<file path="config.mk">
export PLATFORM = ihp-sg13g2
export DESIGN_NAME = neuron_load_run_sequencer
export DESIGN_NICKNAME = d
export VERILOG_FILES = /design/src/rtl/neuron_seq_pkg.sv /design/src/rtl/spike_word_packer.sv /design/src/rtl/neuron_load_run_sequencer.sv
export SDC_FILE = /design/constraint.sdc
export NUM_CORES = 1
export LEC_CHECK = 0
export BUFFER_PORTS_ARGS = -buffer_cell sg13g2_buf_4
export CAP_MARGIN = 20
export CORE_ASPECT_RATIO = 1.25
export CORE_UTILIZATION = 55
export DETAILED_ROUTE_END_ITERATION = 10
export HOLD_SLACK_MARGIN = 0.02
export PLACE_DENSITY = 0.87
export SYNTH_ARGS = -nofsm -noshare
export SYNTH_HDL_FRONTEND = slang
export SYNTH_SLANG_ARGS = --single-unit
</file>
<file path="constraint.sdc">
create_clock -name clk -period 13.9 [get_ports clk]
set_input_delay 2.085 -clock clk [delete_from_list [all_inputs] [get_ports clk]]
set_output_delay 2.085 -clock clk [all_outputs]
set_load 0.05 [all_outputs]
</file>
<file path="src/rtl/neuron_seq_pkg.sv">
// Shared types and constants for the neuron load/run sequencer: FSM states,
// per-neuron field order and watchdog limits.
package neuron_seq_pkg;

    localparam int unsigned WORD_W      = 16;
    localparam int unsigned TIMEOUT_WR  = 255;
    localparam int unsigned TIMEOUT_RUN = 65535;

    typedef enum logic [2:0] {IDLE, LOAD, RUNLEN, RUN, READ} state_e;
    typedef enum logic [1:0] {VMEM, MU, NEURONI, Q} field_e;

    // Fields are always programmed VMEM -> MU -> NEURONI -> Q, then wrap.
    function automatic field_e next_field(input field_e f);
        case (f)
            VMEM:    return MU;
            MU:      return NEURONI;
            NEURONI: return Q;
            default: return VMEM;
        endcase
    endfunction

endpackage

</file>
<file path="src/rtl/spike_word_packer.sv">
// Holds the end-of-run spike snapshot and presents readout word k, with every
// bit at or beyond the active neuron count forced to zero.
module spike_word_packer
    import neuron_seq_pkg::*;
#(
    parameter int NUM_NEURON      = 512,
    parameter int NEURON_ID_WIDTH = 9
) (
    input  logic                         clk,
    input  logic                         reset,
    input  logic                         snap_en_i,
    input  logic [NUM_NEURON-1:0]        spike_state_i,
    input  logic [NEURON_ID_WIDTH:0]     active_n_i,
    input  logic [NEURON_ID_WIDTH-4:0]   word_idx_i,
    output logic [WORD_W-1:0]            word_o
);

    localparam int IDX_W = NEURON_ID_WIDTH + 1;
    localparam int WSH   = $clog2(WORD_W);

    logic [NUM_NEURON-1:0] snap_q;
    logic [IDX_W-1:0]      base;
    logic [IDX_W-1:0]      idx;

    // NOTE: the snapshot is wide but still reset, so rd_data reads 0 out of
    // reset instead of whatever the flops powered up with.
    always_ff @(posedge clk or posedge reset) begin
        if (reset) begin
            snap_q <= '0;
        end else if (snap_en_i) begin
            snap_q <= spike_state_i;
        end
    end

    assign base = {word_idx_i, {WSH{1'b0}}};

    always_comb begin
        word_o = '0;
        idx    = '0;
        for (int i = 0; i < WORD_W; i++) begin
            idx = base + IDX_W'(i);
            // idx < N <= NUM_NEURON, so the truncated index is always in range.
            if (idx < active_n_i) begin
                word_o[i] = snap_q[idx[NEURON_ID_WIDTH-1:0]];
            end
        end
    end

endmodule

</file>
<file path="src/rtl/neuron_load_run_sequencer.sv">
// Host-facing load/run/readout sequencer for the neuron array.
// Optional watchdog on stalled writes and stalled runs: `define NEURON_SEQ_TIMEOUT_EN.
module neuron_load_run_sequencer
    import neuron_seq_pkg::*;
#(
    parameter int FP_DATA_WIDTH   = 16,
    parameter int TEN_DATA_WIDTH  = 2,
    parameter int NUM_NEURON      = 512,
    parameter int NEURON_ID_WIDTH = 9
) (
    input  logic                         clk,
    input  logic                         reset,
    input  logic [FP_DATA_WIDTH-1:0]     host_data,
    input  logic                         host_valid,
    output logic                         host_ready,
    output logic [NEURON_ID_WIDTH-1:0]   neuron_sel,
    output logic                         wr_vmem,
    output logic                         wr_mu,
    output logic                         wr_neuronI,
    output logic                         wr_q,
    output logic [FP_DATA_WIDTH-1:0]     wr_data,
    input  logic                         wr_done,
    output logic                         run_en,
    input  logic                         network_done,
    input  logic [NUM_NEURON-1:0]        spike_state,
    output logic [FP_DATA_WIDTH-1:0]     rd_data,
    output logic                         rd_valid,
    input  logic                         rd_ready,
    output logic [NEURON_ID_WIDTH:0]     active_count,
    output logic                         busy,
    output logic                         cfg_err
);

    localparam int CNT_W  = NEURON_ID_WIDTH + 1;
    localparam int WCNT_W = NEURON_ID_WIDTH - 3;

    state_e                   state_q, state_d;
    field_e                   field_q, field_d;
    logic [CNT_W-1:0]         sel_q, sel_d;
    logic [CNT_W-1:0]         n_q, n_d;
    logic [15:0]              epoch_q, epoch_d;
    logic [WCNT_W-1:0]        word_q, word_d;
    logic                     pending_q, pending_d;
    logic [FP_DATA_WIDTH-1:0] wr_data_q, wr_data_d;
    logic                     cfg_err_q, cfg_err_d;
    logic                     rd_valid_q, rd_valid_d;
    logic                     snap_en;
`ifdef NEURON_SEQ_TIMEOUT_EN
    logic [15:0]              wd_q, wd_d;
`endif

    logic [CNT_W-1:0]  hdr_n;
    logic [CNT_W-1:0]  n_minus1;
    logic [WCNT_W-1:0] last_word;

    assign hdr_n     = host_data[NEURON_ID_WIDTH:0];
    assign n_minus1  = n_q - CNT_W'(1);
    assign last_word = n_minus1[CNT_W-1 -: WCNT_W];

    // NOTE: state registers use non-blocking assignments so every flop samples
    // the pre-edge value of every other flop, independent of block order.
    always_ff @(posedge clk or posedge reset) begin
        if (reset) begin
            state_q    <= IDLE;
            field_q    <= VMEM;
            sel_q      <= '0;
            n_q        <= '0;
            epoch_q    <= '0;
            word_q     <= '0;
            pending_q  <= 1'b0;
            wr_data_q  <= '0;
            cfg_err_q  <= 1'b0;
            rd_valid_q <= 1'b0;
`ifdef NEURON_SEQ_TIMEOUT_EN
            wd_q       <= '0;
`endif
        end else begin
            state_q    <= state_d;
            field_q    <= field_d;
            sel_q      <= sel_d;
            n_q        <= n_d;
            epoch_q    <= epoch_d;
            word_q     <= word_d;
            pending_q  <= pending_d;
            wr_data_q  <= wr_data_d;
            cfg_err_q  <= cfg_err_d;
            rd_valid_q <= rd_valid_d;
`ifdef NEURON_SEQ_TIMEOUT_EN
            wd_q       <= wd_d;
`endif
        end
    end

    // NOTE: every signal gets a default before the case so no path leaves one
    // unassigned, which would otherwise infer a latch.
    always_comb begin
        state_d    = state_q;
        field_d    = field_q;
        sel_d      = sel_q;
        n_d        = n_q;
        epoch_d    = epoch_q;
        word_d     = word_q;
        pending_d  = pending_q;
        wr_data_d  = wr_data_q;
        cfg_err_d  = cfg_err_q;
        rd_valid_d = rd_valid_q;
        snap_en    = 1'b0;
        host_ready = 1'b0;
`ifdef NEURON_SEQ_TIMEOUT_EN
        wd_d       = '0;
`endif
        case (state_q)
            IDLE: begin
                host_ready = 1'b1;
                if (host_valid) begin
                    if (hdr_n == '0 || hdr_n > CNT_W'(NUM_NEURON)) begin
                        cfg_err_d = 1'b1;
                    end else begin
                        n_d       = hdr_n;
                        cfg_err_d = 1'b0;
                        sel_d     = '0;
                        field_d   = VMEM;
                        state_d   = LOAD;
                    end
                end
            end
            LOAD: begin
                host_ready = !pending_q;
                if (!pending_q) begin
                    if (host_valid) begin
                        pending_d = 1'b1;
                        // Narrow fields are latched zero-extended so the array sees clean data.
                        case (field_q)
                            Q:       wr_data_d = FP_DATA_WIDTH'(host_data[TEN_DATA_WIDTH-1:0]);
                            NEURONI: wr_data_d = FP_DATA_WIDTH'(host_data[NEURON_ID_WIDTH-1:0]);
                            default: wr_data_d = host_data;
                        endcase
                    end
                end else if (wr_done) begin
                    pending_d = 1'b0;
                    field_d   = next_field(field_q);
                    if (field_q == Q) begin
                        if (sel_q == n_minus1) begin
                            sel_d   = '0;
                            state_d = RUNLEN;
                        end else begin
                            sel_d = sel_q + CNT_W'(1);
                        end
                    end
                end
`ifdef NEURON_SEQ_TIMEOUT_EN
                else if (wd_q == 16'(TIMEOUT_WR - 1)) begin
                    pending_d = 1'b0;
                    cfg_err_d = 1'b1;
                    state_d   = IDLE;
                end else begin
                    wd_d = wd_q + 16'd1;
                end
`endif
            end
            RUNLEN: begin
                host_ready = 1'b1;
                if (host_valid) begin
                    epoch_d = host_data[15:0];
                    word_d  = '0;
                    if (host_data[15:0] == 16'd0) begin
                        snap_en = 1'b1;
                        state_d = READ;
                    end else begin
                        state_d = RUN;
                    end
                end
            end
            RUN: begin
                if (network_done) begin
                    epoch_d = epoch_q - 16'd1;
                    if (epoch_q == 16'd1) begin
                        snap_en = 1'b1;
                        state_d = READ;
                    end
                end
`ifdef NEURON_SEQ_TIMEOUT_EN
                else if (wd_q == 16'(TIMEOUT_RUN - 1)) begin
                    cfg_err_d = 1'b1;
                    state_d   = IDLE;
                end else begin
                    wd_d = wd_q + 16'd1;
                end
`endif
            end
            READ: begin
                if (!rd_valid_q) begin
                    rd_valid_d = 1'b1;
                end else if (rd_ready) begin
                    if (word_q == last_word) begin
                        rd_valid_d = 1'b0;
                        word_d     = '0;
                        state_d    = IDLE;
                    end else begin
                        word_d = word_q + WCNT_W'(1);
                    end
                end
            end
            default: state_d = IDLE;
        endcase
    end

    spike_word_packer #(
        .NUM_NEURON      (NUM_NEURON),
        .NEURON_ID_WIDTH (NEURON_ID_WIDTH)
    ) u_packer (
        .clk           (clk),
        .reset         (reset),
        .snap_en_i     (snap_en),
        .spike_state_i (spike_state),
        .active_n_i    (n_q),
        .word_idx_i    (word_q),
        .word_o        (rd_data)
    );

    assign wr_vmem      = pending_q && (field_q == VMEM);
    assign wr_mu        = pending_q && (field_q == MU);
    assign wr_neuronI   = pending_q && (field_q == NEURONI);
    assign wr_q         = pending_q && (field_q == Q);
    assign wr_data      = wr_data_q;
    assign neuron_sel   = sel_q[NEURON_ID_WIDTH-1:0];
    assign run_en       = (state_q == RUN);
    assign busy         = (state_q != IDLE);
    assign active_count = n_q;
    assign cfg_err      = cfg_err_q;
    assign rd_valid     = rd_valid_q;

endmodule
</file>
; Yosys cells after proc, flatten, opt, wreduce, memory -nomap -nowiden
; Cells that the tools add are included.
[word_totals]
out_inout_bits = 60
reg_bits = 578
inputBits = 534
wordCells = 207
[classes]
order_cmp = 33
bitwise = 2
n_addsub = 19
n_eq_ne = 22
reduce_logical = 23
mux = 97
[op_table]
columns = operator, n
row1 = 10-bit less-than comparator, 16
row2 = "9-bit by 10-bit less-than comparator with 1-bit output, second input constant", 16
row3 = 1-bit binary-select mux with 9-bit select, 15
row4 = "10-bit by 4-bit adder with 10-bit output, second input constant", 8
row5 = 16-bit one-hot mux with 2 select lines, 2
row6 = 10-bit 2-to-1 mux, 6
row7 = 1-bit 2-to-1 mux, 43
row8 = "10-bit by 3-bit adder with 10-bit output, second input constant", 4
row9 = 3-bit 2-to-1 mux, 13
row10 = 16-bit 2-to-1 mux, 2
row11 = 6-bit 2-to-1 mux, 4
row12 = "10-bit by 1-bit adder with 10-bit output, second input constant", 2
row13 = "10-bit by 2-bit adder with 10-bit output, second input constant", 2
row14 = "2-bit != test, second input constant", 10
row15 = 10-bit one-hot mux with 2 select lines, 1
row16 = "16-bit by 1-bit equality test with 1-bit output, second input constant", 1
row17 = 16-bit logical NOT, 1
row18 = "16-bit by 1-bit subtractor with 16-bit output, second input constant", 1
row19 = 3-bit one-hot mux with 5 select lines, 1
row20 = 6-bit one-hot mux with 2 select lines, 1
row21 = 12-bit AND reduction, 1
row22 = 10-bit equality test, 1
row23 = "10-bit > comparator, second input constant", 1
row24 = 10-bit logical NOT, 1
row25 = other kinds (28), 43

; Depth between registers and ports, before layout
; Gate-level depths: netlist of run 1.
[logic_depth]
ltp_word = 7
depth_mapped = 12
mapped_depth_nobuf = 7

; Cells and area by module
; From an unflattened synthesis of run 1, not the netlist that was laid out.
[unflattened]
cells_unflattened = 2047
area_unflattened_um2 = 51046.9
[by_module_without_submodules]
columns = mod, cells_per_inst, instances, area_per_inst_um2, seq_area_each_um2
row1 = spike_word_packer, 1535, 1, 43530.2, 25082.3
row2 = neuron_load_run_sequencer, 512, 1, 7516.7, 3233.3

; Worst setup path before layout of run 1
; OpenSTA, ideal clock, no wires.
[synth_timing]
path_kind = register -> output
startpoint = register n_q[6], in the netlist active_count[6]
endpoint = output port rd_data[9]
required_ns = 11.815
path_slack_ns = 9.985
arrival_ns = 1.830
stages_incl_launch_ff = 10
n_path_buf = 3
cell_sequence = dfrbpq_1 buf_8 xor2_1 nand2b_1 o21ai_1 a21o_1 buf_4 nand2b_1 buf_2 nor4_1
[synth_between]
elab_chain_cells = 2
[synth_rtl]
columns = item, line
row1 = from (decl), neuron_load_run_sequencer.sv:40  ; logic [CNT_W-1:0] n_q, n_d;
row2 = from (signal assigned), neuron_load_run_sequencer.sv:81  ; n_q <= n_d;
row3 = 10-bit less-than comparator, spike_word_packer.sv:43  ; if (idx < active_n_i) begin
row4 = 1-bit 2-to-1 mux, spike_word_packer.sv:43
row5 = to (decl), neuron_load_run_sequencer.sv:26  ; output logic [FP_DATA_WIDTH-1:0] rd_data,
; No other way between the ends.

; Final worst setup path of run 1
[layout_timing]
startpoint = register word_q[2]
endpoint = output port rd_data[8]
[layout_between]
elab_chain_cells = 4
elab_cells_between_ends = 5
classes_between = add/sub: 1 / order compare: 1 / mux: 3
[layout_rtl]
columns = item, line
row1 = from (decl), neuron_load_run_sequencer.sv:42  ; logic [WCNT_W-1:0] word_q, word_d;
row2 = from (signal assigned), neuron_load_run_sequencer.sv:83  ; word_q <= word_d;
row3 = 10-bit by 4-bit adder with 10-bit output (*), spike_word_packer.sv:41  ; idx = base + IDX_W'(i);
row4 = 1-bit binary-select mux with 9-bit select, spike_word_packer.sv:44  ; word_o[i] = snap_q[idx[NEURON_ID_WIDTH-1:0]];
row5 = 1-bit 2-to-1 mux (not written as such), spike_word_packer.sv:44
row6 = 1-bit 2-to-1 mux (*), spike_word_packer.sv:43
; Mark *: on every way between the ends. The rest lies on a longest branch, timed or not. The select of a mux whose other input is x is not followed.

==> key figures, run 1 <==
STA
  • Layout Skew: 0.00740 ns
  • Slew Viols, Final: 0
  • Final min period: 5.22 ns
  • Rel. slew slack: 74.2%
  • Fmax: 0.192 GHz
  • Fin crit share: 37.6%
  • Least-Margin Pin Slew: 0.647 ns
  • Setup WS post-layout: 8.68 ns
  • Final setup fails: 0
  • Setup_tns: 0 ns
  • RSZ-0062 raised after global routing: no
  • Pins over their fanout limit: 1
  • Final Hold Fails: 0

Clock network
  • CTS Buf Count: 90
  • Clock slew at reported path FFs: 0.03 ns
  • Buffer count from post-CTS setup fixing: 0
  • TritonCTS Sinks: 578
  • H-tree depth: 4
  • Clock buffer depth: 3
  • Root Buffer: buf_16
  • Clk Latency, worst-skew pair: 0.32 ns
  • Hold_buf cts: 0
  • CTS tree: done
  • Post-cts resize count: 0

Yosys
  • Yosys warns: 1
  • Mean Syn Cell Area: 25.2 sq um
  • Synth cell count leaders: dfrbpq_1 (578), mux2_1 (551), mux4_1 (117)
  • #FFs+latches synth: 578
  • Post-synthesis sequential area ratio: 54.4%
  • Largest cells by area after synthesis: dfrbpq_1 (54%), mux2_1 (19%), mux4_1 (8.6%), buf_16 (3.1%), o21ai_1 (1.5%)
  • Leading area contributor after synthesis: dfrbpq_1
  • Syn Inst Count: 2,067
  • Synth cell types: 34
  • Count leader, synth: dfrbpq_1
  • Main flop type after synthesis: dfrbpq_1
  • Post-Syn Area: 52,000 sq um
  • Synth Net Count: 2,601
  • Synth top area share: 54.4%

Drt
  • Initial detailed-routing violation count: 1,501
  • Routed via count: 20,300
  • Final ANT Viol Nets: 0
  • Wirelength per Cell: 47.5 um
  • Total Routed Length: 135,000 um
  • DRC: 0
  • First-pass DRT Iterations: 5
  • Vias per cell: 7.15

Worst setup path
  • Crit Path Class: reg -> out
  • Crit path required time: 11.81 ns
  • Worst Path Arrival: 3.14 ns
  • CP Capture Type: output pin
  • R2r setup slk: 10.82 ns
  • CP Max Fanout: 8
  • Reg2Reg Launch Point: state_q[0]$_DFFE_PP0P_
  • Critical path startpoint category: register
  • Worst Reg-to-Reg Cells: 13
  • FF-to-FF End: u_packer.snap_q[88]$_DFFE_PP0P_

Floorplanning
  • Die Y: 379 um
  • Cell Rows: 90
  • Die area: 118,000 sq um
  • Tapcell Cnt: 0
  • I/O pin count: 594
  • Die width: 310 um
  • Core box area: 93,400 sq um
  • Initial core utilization: 55.7%

Global routing
  • Global-route wire length before repair: 190,000 um
  • Vias in the first global route: 21,500
  • Largest net degree at the start of global routing: 17
  • GRT overflow: 0
  • Initial antenna violation count: 0
  • GRT Total Usage: 14.6%

Final layout
  • Fillers: 3,640
  • P&R area growth vs syn: 22.4%
  • Ratio of cells with drive above 1 in the final layout: 24.7%
  • Fin nets: 3,369
  • Diodes inserted: 0

Power
  • Cell-internal power: 3.98 mW
  • Gate power share: 23.6%
  • Sw Ratio: 22.9%
  • Clock Power Share: 29.6%
  • Sequential share of power: 46.8%
  • Max IR drop VDD: 2.54 mV
  • Pleak: 2480 nW
  • Sw power: 1.18 mW
  • Pwr per Cell Area: 81.0 nW/um^2

Min path
  • Hold path startpoint: wr_data[2]$_DFFE_PP0P_
  • Hold/Removal Path Class: reg -> reg
  • Hold depth: 2
  • Worst Hold Path EP: wr_data[2]$_DFFE_PP0P_

Outcome
  • Violated checks: fanout limit
  • Status: finished with violations

Placed design
  • Global placer's final weighted congestion: 0.682
  • PortBufs: 593
  • DP HPWL: 110,000 um
  • Pre-CTS setup slack: 9.10 ns

Flow run
  • Max-capacitance violation count: 0
-- registers in the layout (all words and copies together), names as in the netlist --
| name | count |
|---|---|
| active_count | 10 |
| cfg_err | 1 |
| epoch_q | 16 |
| field_q | 2 |
| pending_q | 1 |
| rd_valid | 1 |
| sel_q | 10 |
| state_q | 3 |
| u_packer.snap_q | 512 |
| word_q | 6 |
| wr_data | 16 |
-- final cells by class --
| cell class | instances | area [sq um] | share of cell area, % |
|---|---|---|---|
| Clock buffer | 98 | 4450 | 6.98 |
| Sequential cell | 578 | 28300 | 44.4 |
| Timing Repair Buffer | 876 | 10700 | 16.7 |
| Inverter | 37 | 207 | 0.325 |
| Multi-Input combinational cell | 1252 | 20100 | 31.5 |
-- metal layers --
layer   GRT usage (%)  routed length, um
Metal4          0.784               5650
Metal3           25.3              66000
Metal2           32.8              62300
Metal5          0.344               1190
-- worst max path at each step --
stage                           from                          endpoint  slack, ns  cells past startpoint
6_report       word_q[2]$_DFFE_PP0P_                        rd_data[8]       8.68                     13
5_1_grt        word_q[2]$_DFFE_PP0P_                        rd_data[5]       8.57                     12
4_1_cts        word_q[2]$_DFFE_PP0P_                        rd_data[5]       8.74                     12
3_5_place_dp            host_data[8]   u_packer.snap_q[88]$_DFFE_PP0P_       9.10                     15
3_3_place_gp            host_data[8]  u_packer.snap_q[405]$_DFFE_PP0P_       9.20                     15
2_1_floorplan                  reset       active_count[0]$_DFFE_PP0P_       1.91                      1
-- stage by stage --
step	area [sq um]	util, %	std cells	total power, mW	hold slack [ns]
finish	63700	68.2	2841	5.16	0.290
global route	63700	68.2	2841	5.26	0.305
CTS	63700	68.2	2841	5.13	0.287
detailed placement	59300	63.4	2743	3.62	0.279
global placement	59300	63.4	2743	3.60	0.278
floorplan	52000	-	2067	3.34	0.268
-- power by group through the flow --
stage          sequential, mW  clock (mW)  combinational [mW]
2_1_floorplan            2.52           0               0.827
3_3_place_gp             2.43           0                1.17
3_5_place_dp             2.43           0                1.19
4_1_cts                  2.41        1.52                1.20
5_1_grt                  2.42        1.58                1.26
6_report                 2.42        1.53                1.22
-- worst max-delay path, cell delays in order (launching register included) --
cell      delay (ns)
dfrbpq_1        0.18
buf_1           0.15
buf_1           0.22
buf_1           0.28
buf_1           0.28
buf_1           0.24
buf_1           0.27
mux4_1          0.16
nor2b_1         0.11
a21oi_1         0.12
o21ai_1         0.14
nand2_1         0.08
a221oi_1        0.33
buf_4           0.24
-- cells in the final DEF, fill, tap and decap left out, types with 14 or more instances in the layout --
| master | instances |
|---|---|
| a21o_1 | 14 |
| a21oi_1 | 74 |
| a221oi_1 | 23 |
| a22oi_1 | 42 |
| and2_1 | 25 |
| buf_1 | 283 |
| buf_16 | 98 |
| buf_4 | 593 |
| dfrbpq_1 | 578 |
| inv_1 | 34 |
| mux2_1 | 551 |
| mux4_1 | 117 |
| nand2_1 | 71 |
| nand2b_1 | 27 |
| nand3_1 | 31 |
| nand4_1 | 15 |
| nor2_1 | 57 |
| nor2b_1 | 29 |
| nor3_1 | 28 |
| o21ai_1 | 87 |
-- cells by family (layout without fill, tap and decap cells) --
kind of cell / Yosys count / count (layout) / synth area share (%)
DFF: 578 / 578 / 54.4
AOI/OAI and AO/OA: 240 / 240 / 4.67
xor gates and xnor gates: 13 / 13 / 0.363
and+or+nand+nor: 331 / 331 / 5.78
buffers and inverters: 237 / 1011 / 7.00
muxes: 668 / 668 / 27.8
Power figures use the tool's default switching activity.
==> inputs of run 2 (changes only) <==
clock period = 5.3 ns   (was 13.9 ns; I/O delays follow)
==> key figures, run 2 (synthesized netlist as in run 1, its figures left out) <==
Outcome
  • Status: finished with violations
  • Violated checks: fanout limit

Clock network
  • CTS Buf Count: 90 (unchanged)
  • Root Buffer: buf_16
  • Clk Latency, worst-skew pair: 0.33 ns (about the same)
  • Hold_buf cts: 0 (unchanged)
  • Post-cts resize count: 0 (unchanged)
  • H-tree depth: 4 (unchanged)
  • Buffer count from post-CTS setup fixing: 0 (unchanged)
  • Clock slew at reported path FFs: 0.03 ns (about the same)
  • TritonCTS Sinks: 578 (unchanged)
  • Clock buffer depth: 3 (unchanged)
  • CTS tree: done

Drt
  • Final ANT Viol Nets: 0 (unchanged)
  • First-pass DRT Iterations: 5 (unchanged)
  • Total Routed Length: 132,000 um (-2.3%)
  • DR WL Metal3: 65,200 um (-1.1%)
  • Metal4 WL: 4940 um (-13%)
  • Initial detailed-routing violation count: 1,436 (-4.3%)
  • Wirelength per Cell: 46.4 um (-2.4%)
  • Routed via count: 20,300 (-0.049%)
  • DRC: 0 (unchanged)
  • Wire length on Metal2: 60,700 um (-2.6%)
  • Vias per cell: 7.15 (about the same)

Final layout
  • Layout Utilization: 68.2% (about the same)
  • Diodes inserted: 0 (unchanged)
  • Max FFs per register: 512 (unchanged)
  • Most flop-heavy register: u_packer.snap_q
  • Most frequent cells in the layout: buf_4 (594), dfrbpq_1 (578), mux2_1 (551)
  • P&R area growth vs syn: 22.5% (about the same)
  • Post-Layout Cell Count: 2,842 (+0.035%)
  • Fin nets: 3,370 (+0.030%)
  • Leading cell type in the layout, fill and taps excluded: buf_4
  • Ratio of cells with drive above 1 in the final layout: 24.8% (+0.097 points)
  • Finished Cell Area: 63,700 sq um (about the same)

Floorplanning
  • Tapcell Cnt: 0 (unchanged)
  • Die area: 118,000 sq um (unchanged)
  • Die width: 310 um (unchanged)
  • Cell Rows: 90 (unchanged)
  • Die Y: 379 um (unchanged)
  • Core box area: 93,400 sq um (unchanged)
  • Initial core utilization: 55.7% (unchanged)
  • I/O pin count: 594 (unchanged)

Worst setup path
  • Worst Path Arrival: 2.84 ns (-0.30 ns)
  • Critical path startpoint category: register
  • CP Capture Type: output pin
  • CP Max Fanout: 8 (unchanged)
  • Crit path required time: 4.51 ns (-7.30 ns)
  • Crit Path Class: reg -> out
  • R2r setup slk: 2.49 ns (-8.33 ns)

STA
  • Fmax: 0.275 GHz
  • Rel. slew slack: 75.2% (+1.1 points)
  • Slew Viols, Final: 0 (unchanged)
  • Final min period: 3.63 ns
  • Setup WS post-layout: 1.67 ns (-7.01 ns)
  • RSZ-0062 raised after global routing: no
  • Pins over their fanout limit: 1 (unchanged)
  • Final setup fails: 0 (unchanged)
  • Setup_tns: 0 ns (unchanged)
  • Least-Margin Pin Slew: 0.621 ns (-0.0265 ns)
  • Layout Skew: 0.00729 ns (-0.000112 ns)
  • Final Hold Fails: 0 (unchanged)
  • Min Hold Slack: 0.289 ns (-0.00113 ns)
  • Fin crit share: 68.5%

Power
  • Pwr per Cell Area: 212 nW/um^2 (+160%)
  • Pwr Total: 13.5 mW (+160%)
  • Max IR drop VDD: 4.83 mV (+90%)
  • Pleak: 2470 nW (-0.50%)

Global routing
  • Vias in the first global route: 21,400 (-0.83%)
  • Initial antenna violation count: 0 (unchanged)
  • GR Layer Usage Metal2: 31.9% (-0.86 points)
  • Largest net degree at the start of global routing: 17 (unchanged)
  • Grt Metal3 use: 25.1% (-0.19 points)
  • GRT Total Usage: 14.3% (-0.33 points)
  • Gr busiest metal: Metal2
  • Metal4 usage: 0.461% (-0.32 points)
  • GRT overflow: 0 (unchanged)
  • Global-route wire length before repair: 186,000 um (-2.2%)

Min path
  • Hold/Removal Path Class: reg -> reg

Placed design
  • Area post-placement: 59,300 sq um (about the same)
  • Pre-CTS setup slack: 2.04 ns (-7.06 ns)
  • Global placer's final weighted congestion: 0.675 (-1.0%)
  • DP HPWL: 108,000 um (-1.0%)
  • PortBufs: 593 (unchanged)
  • Cells after DPL: 2,744 (+0.036%)

Flow run
  • Max-capacitance violation count: 0 (unchanged)
-- run 2: cell type report --
class                           count  area, sq um
Clock buffer                       98         4450
Sequential cell                   578        28300
Inverter                           37          212
Timing Repair Buffer              877        10700
Multi-Input combinational cell   1252        20100
Fill cell                        3696        29700
-- run 2: final timing paths --
| kind | depth (start not counted) | from | to |
|---|---|---|---|
| max reg2reg | 12 | epoch_q[8]$_DFFE_PP0P_ | u_packer.snap_q[2]$_DFFE_PP0P_ |
| min reg2reg | 2 | wr_data[14]$_DFFE_PP0P_ | wr_data[14]$_DFFE_PP0P_ |
| max | 10 | word_q[1]$_DFFE_PP0P_ | rd_data[0] |
| min in group asynchronous | 3 | reset | u_packer.snap_q[429]$_DFFE_PP0P_ |
| max in group asynchronous | 8 | reset | u_packer.snap_q[278]$_DFFE_PP0P_ |
| min | 2 | wr_data[14]$_DFFE_PP0P_ | wr_data[14]$_DFFE_PP0P_ |
-- run 2: per-layer routing --
metal   part of all wire (%)  up-vias
Metal3                    49      790
Metal5                  0.82        -
Metal4                   3.7       71
Metal1                     -     9706
Metal2                    46     9746
-- run 2: power by group --
part	switching [mW]	total (mW)	internal [mW]
sequential	0.161	6.33	6.17
clock	1.32	4.01	2.68
combinational	1.59	3.17	1.57
-- run 2: worst max-delay path, cell delays in order (launching register included) --
cell and delay (ns):
dfrbpq_1 0.20, buf_1 0.20, buf_1 0.27, buf_1 0.23, buf_1 0.21, buf_1 0.28
mux4_1 0.26, mux4_1 0.21, nand2_1 0.06, a221oi_1 0.35, buf_4 0.25
==> inputs of run 3 (changes only) <==
CORE_UTILIZATION = 51   (was 55)
PLACE_DENSITY = 0.85   (was 0.87)
clock period = 3.3 ns   (was 5.3 ns; I/O delays follow)
==> key figures, run 3 (synthesized netlist as in run 1, its figures left out) <==
Outcome
  • Status: finished with violations
  • Violated checks: fanout limit

Placed design
  • Global placer's final weighted congestion: 0.654 (-3.1%)
  • Cells after DPL: 2,767 (+0.84%)
  • Pre-CTS setup slack: 0.641 ns (-1.40 ns)
  • DP HPWL: 112,000 um (+3.7%)
  • PortBufs: 593 (unchanged)

Drt
  • Wirelength per Cell: 47.7 um (+2.8%)
  • Wire length on Metal2: 64,400 um (+6.1%)
  • Total Routed Length: 137,000 um (+3.7%)
  • First-pass DRT Iterations: 5 (unchanged)
  • Metal4 WL: 5420 um (+9.6%)
  • DRC: 0 (unchanged)
  • DR WL Metal3: 66,200 um (+1.5%)
  • Initial detailed-routing violation count: 1,464 (+1.9%)
  • Routed via count: 20,500 (+0.96%)
  • Vias per cell: 7.16 (+0.15%)
  • Final ANT Viol Nets: 0 (unchanged)

STA
  • Final setup fails: 0 (unchanged)
  • Rel. slew slack: 75.9% (+0.62 points)
  • Least-Margin Pin Slew: 0.605 ns (-0.0156 ns)
  • Pins over their fanout limit: 1 (unchanged)
  • Setup_tns: 0 ns (unchanged)
  • Final Hold Fails: 0 (unchanged)
  • RSZ-0062 raised after global routing: no
  • Setup WS post-layout: 0.250 ns (-1.42 ns)
  • Slew Viols, Final: 0 (unchanged)
  • Final min period: 3.05 ns
  • Fin crit share: 92.4%
  • Fmax: 0.328 GHz
  • Layout Skew: 0.00902 ns (+0.00173 ns)

Clock network
  • Clock buffer depth: 3 (unchanged)
  • TritonCTS Sinks: 578 (unchanged)
  • Clk Latency, worst-skew pair: 0.33 ns (about the same)
  • Post-cts resize count: 0 (unchanged)
  • Root Buffer: buf_16
  • Clock slew at reported path FFs: 0.03 ns (about the same)
  • CTS tree: done
  • CTS Buf Count: 90 (unchanged)
  • Hold_buf cts: 0 (unchanged)
  • H-tree depth: 4 (unchanged)
  • Buffer count from post-CTS setup fixing: 0 (unchanged)

Final layout
  • Most frequent cells in the layout: buf_4 (599), dfrbpq_1 (578), mux2_1 (551)
  • Most flop-heavy register: u_packer.snap_q
  • Area occupied by multi-input gates: 20,100 sq um (unchanged)
  • Diodes inserted: 0 (unchanged)
  • Max FFs per register: 512 (unchanged)
  • Sequential standard cell area: 28,300 sq um (unchanged)
  • Fillers: 4,346 (+18%)
  • Leading cell type in the layout, fill and taps excluded: buf_4
  • Fin nets: 3,393 (+0.68%)
  • Post-Layout Cell Count: 2,865 (+0.81%)
  • Ratio of cells with drive above 1 in the final layout: 25.4% (+0.57 points)
  • P&R area growth vs syn: 22.9%

Worst setup path
  • R2r setup slk: 0.84 ns (-1.65 ns)
  • CP Max Fanout: 8 (unchanged)
  • FF-to-FF End: u_packer.snap_q[39]$_DFFE_PP0P_
  • CP Capture Type: output pin
  • Crit path required time: 2.80 ns (-1.71 ns)
  • Origin of the worst setup path: word_q[2]$_DFFE_PP0P_
  • Reg2Reg Launch Point: epoch_q[8]$_DFFE_PP0P_
  • Critical path startpoint category: register
  • Crit Path Class: reg -> out
  • Worst Setup EP: rd_data[14]
  • Worst Path Arrival: 2.55 ns (-0.29 ns)
  • Worst Reg-to-Reg Cells: 10 (-2)

Floorplanning
  • Die width: 321 um (+3.4%)
  • Cell Rows: 94 (+4.4%)
  • Die area: 126,000 sq um (+7.0%)
  • Tapcell Cnt: 0 (unchanged)
  • Core box area: 101,000 sq um (+8.5%)
  • Die Y: 392 um (+3.5%)
  • I/O pin count: 594 (unchanged)
  • Initial core utilization: 51.4% (-4.3 points)

Global routing
  • Largest net degree at the start of global routing: 17 (unchanged)
  • GRT overflow: 0 (unchanged)
  • GRT Total Usage: 13.9% (-0.42 points)
  • Initial antenna violation count: 0 (unchanged)
  • Global-route wire length before repair: 192,000 um (+2.9%)
  • Vias in the first global route: 21,700 (+1.4%)

Power
  • Pwr per Cell Area: 340 nW/um^2 (+60%)
  • Max IR drop VDD: 7.79 mV (+61%)
  • Pleak: 2940 nW (+19%)

Flow run
  • Max-capacitance violation count: 0 (unchanged)

Min path
  • Hold/Removal Path Class: reg -> reg
run 3: changes by cell type in the layout (fill, tap and decap cells not counted):
cell,previous run,this run
buf_1,282,283
buf_2,1,17
buf_4,594,599
buf_8,0,1
run 3: area by class of cell:
cell class	instances	share of cell area [%]
clock buffers	98	6.95
inverters	37	0.332
multi-input cells	1252	31.4
flip-flops and latches	578	44.3
repair buffers	900	17.1
run 3: worst min-delay path by stage:
stage | end | depth (start not counted) | startpoint
6_report | wr_data[11]$_DFFE_PP0P_ | 2 | wr_data[11]$_DFFE_PP0P_
5_1_grt | u_packer.snap_q[141]$_DFFE_PP0P_ | 2 | spike_state[141]
4_1_cts | wr_data[11]$_DFFE_PP0P_ | 2 | wr_data[11]$_DFFE_PP0P_
3_5_place_dp | wr_data[8]$_DFFE_PP0P_ | 2 | wr_data[8]$_DFFE_PP0P_
3_3_place_gp | cfg_err$_DFFE_PP0P_ | 2 | cfg_err$_DFFE_PP0P_
2_1_floorplan | epoch_q[11]$_DFFE_PP0P_ | 2 | epoch_q[11]$_DFFE_PP0P_
run 3: layer usage:
| metal | vias up | global-route usage, % | share of wire [%] |
|---|---|---|---|
| Metal1 | 9760 | - | - |
| Metal2 | 9908 | 31.4 | 47 |
| Metal3 | 806 | 23.8 | 48 |
| Metal4 | 34 | 0.616 | 4.0 |
| Metal5 | - | 0.203 | 0.55 |
run 3: per-stage QoR:
stage | cell area [sq um] | hold WS [ns] | utilization [%] | total power [mW]
6_report | 64000 | 0.284 | 63.2 | 21.7
3_5_place_dp | 59500 | 0.279 | 58.8 | 15.3
5_1_grt | 64000 | 0.289 | 63.2 | 22.2
3_3_place_gp | 59500 | 0.276 | 58.8 | 15.2
2_1_floorplan | 52000 | 0.268 | - | 13.9
4_1_cts | 64000 | 0.286 | 63.2 | 21.7
run 3: report_power, final:
part	switching (mW)	total (mW)	internal, mW
Clock	2.14	6.45	4.31
Sequential	0.277	10.2	9.91
Combinational	2.56	5.11	2.55
run 3: critical path, stage by stage (launching register included):
cell      delay, ns
dfrbpq_1       0.33
buf_2          0.21
buf_8          0.13
buf_2          0.13
buf_1          0.27
mux4_1         0.20
mux4_1         0.25
nand2_1        0.10
a221oi_1       0.36
buf_4          0.24
